<file path="src/rtl/feeder_pkg.sv">
// Shared types and helpers for the serial pattern feeder.
package feeder_pkg;

    typedef enum logic {
        S_IDLE  = 1'b0,
        S_SHIFT = 1'b1
    } feeder_state_t;

    localparam int FEEDER_WIDTH_DEFAULT = 8;

    // Bit-index counter width; a 2-bit word still needs one counter bit.
    function automatic int cnt_bits(input int width);
        return (width <= 2) ? 1 : $clog2(width);
    endfunction

endpackage

</file>
<file path="src/rtl/feeder_hold_reg.sv">
// One-entry valid/ready holding buffer; the consumer empties it with take.
module feeder_hold_reg #(
    parameter int WIDTH = 8
) (
    input  logic             clk,
    input  logic             rst,
    input  logic [WIDTH-1:0] in_data,
    input  logic             in_valid,
    input  logic             take,
    output logic             in_ready,
    output logic [WIDTH-1:0] hold_data,
    output logic             hold_full
);

    // Accept and take are mutually exclusive: accept needs the buffer empty.
    always_ff @(posedge clk) begin
        if (rst) begin
            hold_full <= 1'b0;
            hold_data <= '0;
        end else if (in_valid && !hold_full) begin
            hold_full <= 1'b1;
            hold_data <= in_data;
        end else if (take) begin
            hold_full <= 1'b0;
        end
    end

    assign in_ready = !hold_full;

endmodule

</file>
<file path="src/rtl/serial_pattern_feeder.sv">
// Parallel-to-serial feeder: double-buffered words shifted out one bit per clock,
// back-to-back words stream with no gap bits.
module serial_pattern_feeder
    import feeder_pkg::*;
#(
    parameter int   WIDTH     = FEEDER_WIDTH_DEFAULT,
    parameter bit   MSB_FIRST = 1'b1,
    parameter logic IDLE_BIT  = 1'b0
) (
    input  logic             clk,
    input  logic             rst,
    input  logic [WIDTH-1:0] in_data,
    input  logic             in_valid,
    output logic             in_ready,
    output logic             ser_bit,
    output logic             ser_valid,
    output logic             ser_first,
    output logic             ser_last,
    output logic             busy
);

    localparam int            CW   = cnt_bits(WIDTH);
    localparam logic [CW-1:0] LAST = CW'(WIDTH - 1);

    feeder_state_t    state, state_n;
    logic [WIDTH-1:0] sreg;
    logic [CW-1:0]    cnt;
    logic [WIDTH-1:0] hold_data;
    logic             hold_full;
    logic             load;

    feeder_hold_reg #(.WIDTH(WIDTH)) u_hold (
        .clk       (clk),
        .rst       (rst),
        .in_data   (in_data),
        .in_valid  (in_valid),
        .take      (load),
        .in_ready  (in_ready),
        .hold_data (hold_data),
        .hold_full (hold_full)
    );

    always_comb begin
        state_n = state;
        load    = 1'b0;
        case (state)
            S_IDLE: begin
                if (hold_full) begin
                    load    = 1'b1;
                    state_n = S_SHIFT;
                end
            end
            S_SHIFT: begin
                if (cnt == LAST) begin
                    if (hold_full) load    = 1'b1;
                    else           state_n = S_IDLE;
                end
            end
            default: state_n = S_IDLE;
        endcase
    end

    // Reload restarts the index; otherwise the word moves toward the output end.
    always_ff @(posedge clk) begin
        if (rst) begin
            state <= S_IDLE;
            sreg  <= '0;
            cnt   <= '0;
        end else begin
            state <= state_n;
            if (load) begin
                sreg <= hold_data;
                cnt  <= '0;
            end else if (state == S_SHIFT) begin
                sreg <= MSB_FIRST ? {sreg[WIDTH-2:0], 1'b0} : {1'b0, sreg[WIDTH-1:1]};
                cnt  <= cnt + CW'(1);
            end
        end
    end

    assign ser_valid = (state == S_SHIFT);
    assign ser_bit   = ser_valid ? (MSB_FIRST ? sreg[WIDTH-1] : sreg[0]) : IDLE_BIT;
    assign ser_first = ser_valid && (cnt == '0);
    assign ser_last  = ser_valid && (cnt == LAST);
    assign busy      = ser_valid || hold_full;

endmodule

</file>
<file path="config.mk">
export PLATFORM = asap7
export DESIGN_NAME = serial_pattern_feeder
export DESIGN_NICKNAME = d
export VERILOG_FILES = /design/src/rtl/feeder_pkg.sv /design/src/rtl/feeder_hold_reg.sv /design/src/rtl/serial_pattern_feeder.sv
export SDC_FILE = /design/constraint.sdc
export NUM_CORES = 1
export LEC_CHECK = 0
export BUFFER_PORTS_ARGS = -buffer_cell BUFx2_ASAP7_75t_R
export CORE_MARGIN = 1.2
export CORE_UTILIZATION = 57
export CORNER = TC
export CTS_CLUSTER_SIZE = 16
export DETAILED_ROUTE_END_ITERATION = 8
export GPL_TIMING_DRIVEN = 0
export PLACE_DENSITY = 0.86
export SLEW_MARGIN = 20
export SYNTH_ARGS = -nofsm -noshare
export SYNTH_HDL_FRONTEND = slang
export SYNTH_HIERARCHICAL = 1
export SYNTH_MINIMUM_KEEP_SIZE = 0
export SYNTH_SLANG_ARGS = --single-unit
</file>
<file path="constraint.sdc">
# times in ps, capacitances in fF
create_clock -name clk -period 270 [get_ports clk]
set_input_delay 54 -clock clk [delete_from_list [all_inputs] [get_ports clk]]
set_output_delay 54 -clock clk [all_outputs]
set_load 3 [all_outputs]
</file>
==> results.md <==
- Reg clk slew, reported paths: 41 ps
- Post-Place Setup Slack: 12.5 ps
- Worst Path Max Fanout: 10
- Design area: 21.8 sq um
- Maximum vdd drop: 0.00762 V
- RePlAce Congestion: 0.462
- Flip-flop and latch area: 6.14 sq um
- Remaining DRCs: 0
- Top post-synthesis cells by area: DFFHQNx1, OA21x2, AO31x2, AOI211x1, AOI21x1
- Post-DP HPWL: 208 um
- Worst setup EP type: output port
- Yosys reg bits: 21
- Tcrit/Tclk final: 96.8%
- Max-cap violations: 0
- Setup CP Type: flip-flop to output port
- Final Hold Violating Endpoints: 0
- Tmin final: 261 ps
- Leak: slightly below 20 nW
- Clock Sink Count: 21
- Core Region: 29.7 sq um
- RSZ-0062 raised after global routing: false
- Largest area contributor in the netlist: DFFHQNx1
- Setup crit start: u_hold/hold_full
- Inserted Clock Buffers: 3
- Share of cells above drive strength 1: 51.6%
- Worst-margin pin slew: 61.4 ps
- Final setup margin: 8.65 ps
- Final core utilization: 73.4%
- Via count: about 1200
- Io pins: 17
- Crit path max-delay cell type: DFFHQNx1
- Ys Warns: 33
- Fin Clk Skew: 5.16 ps
- Initial core utilization: about three fifths
- Gr usage total: under 10%
- Final TNS setup: 0 ps
- Clock Root Buffer: BUFx2
- Non-filler cells, final: about 200
- Synthesized instance count: 130
- Yosys cell types: 22
- Worst-Skew Late Latency: 50 ps
- Dpl cell area: around 20 sq um
- Synth Flop Type: DFFHQNx1
- IO buf count: 15
- Data arrival, critical path: 207 ps
- Slew Limit Fails: 0
- Synth cell count leaders: DFFHQNx1, INVx1, OA21x2, AND3x1, AOI21x1
- Outcome: complete, no violations
- H-tree Lvls: 1
- FILL cells: 134
- Sequential area share after synthesis: 34.5%
- Die area: 63.7 sq um
- Placed Cells incl. Taps: ~190
- DRT iter0 DRCs: 20
- Post-synth top area share: roughly 35%
- Vias in the first global route: 1206
- Hold Crit Class: primary input to flip-flop
- ANT nets after route: 0
- Max-slew headroom: between 80% and 90%
- Total global routing overflow: 0
- Drt first pass iters: 2
- Post-DR wirelength/cell: 1.56 um
- CTS tree: done
- First-pass GRT wire length: between 500 and 600 um
- Die H: 7.98 um
- Hold slack: 32.6 ps
- Area of the multi-input gates: 9.37 sq um
- Endpoints failing setup: 0
- Fmax: approximately 3.8 GHz
- Mapped Area: 17.7 sq um
- Nature of the critical path startpoint: flip-flop
- Hold_buf cts: 0
- Largest net degree at the start of global routing: 14
- Avg Cell Area, Syn: 0.136 sq um
- Die width: 7.98 um
- Hold Startpoint: in_data[6]
- Area grow syn2layout: 23.0%
- Tot Pwr: 0.255 mW
- PD cells: about 12000 nW/um^2
- Antenna cell count: 0
- Vias per cell: 6.24
- Mapped Nets: 141
- Final nets: between 150 and 200
- Final WL: approximately 310 um
- CP required: 216 ps
- Maximum root-to-sink buffer count: 2
- Reg-to-Reg Start: cnt[1]
- Ys async rst share: 0%
- Slowest Stage Delay on Critical Path: roughly 65 ps
- Row count: 20
- CP Cell Sequence: BUFx6f > INVx6 > INVx5 > NAND2x1 > BUFx3
==> flip-flops by register name (all words and copies together) (netlist names) <==
name              count
cnt                   3
ser_valid             1
u_hold/hold_full      1
sreg                  8
u_hold/hold_data      8
==> layer usage <==
layer | GRT usage (%) | wire (um) | part of all wire [%]
M7 | 0 | 0 | 0
M6 | 0 | 0 | 0
M5 | 1.95 | 10 | 3.2
M4 | 3.32 | 21 | 6.8
M3 | 13.5 | 164 | 53
M2 | 13.1 | 115 | 37
==> kinds of logic after synthesis <==
logic type	count (synthesis)	synth area share, %
simple gates	23	11.9
buf+inv	33	13.4
xor+xnor	1	0.904
flops	21	34.5
compound gates	52	39.3
==> cell type report <==
cell class              count  share of cell area, %
flip-flops and latches     21                   28.1
plain buffers               9                   5.54
well taps                  40                   5.34
inverters                  22                   5.14
clock buffers               4                   3.01
repair buffers             27                   9.89
multi-input cells          76                   43.0
==> where the power goes <==
part	switching [mW]	leakage [nW]	internal, mW	total [mW]
Combinational	0.0319	13.9	0.0350	0.0670
Clock	0.0319	0.921	0.0481	0.0801
Sequential	0.00595	4.76	0.102	0.108
==> what timing repair did <==
action                                  4_1_cts  5_1_grt
endpoints found under the setup margin        4        4
setup buffers                                 4        8
gates resized for setup                      11        2
cloned                                        0        0
==> worst max-delay path: cells and delay by family (launching register included) <==
| family | cells | cell delay (ps) |
|---|---|---|
| buf+inv | 4 | 76 |
| flops | 1 | 65 |
| simple gates | 1 | 13 |
==> placed cells by master, fill, tap and decap left out, drive strengths merged, types with 3 or more instances in the layout <==
master	synthesis	layout
AND2	3	3
AND3	10	10
AO31	7	7
AOI21	9	9
AOI211	7	7
BUF	11	40
DFFHQN	21	21
INV	22	22
OA21	18	18
OA211	8	8
OR3	4	4
==> worst paths after layout <==
path	to	slack [ps]	cells past startpoint
setup reg to reg	u_hold/hold_full	40	7
setup / recovery	busy	9	5
hold reg to reg	sreg[1]	69	2
hold / removal	u_hold/hold_data[6]	33	3
Power figures use the tool's default switching activity.
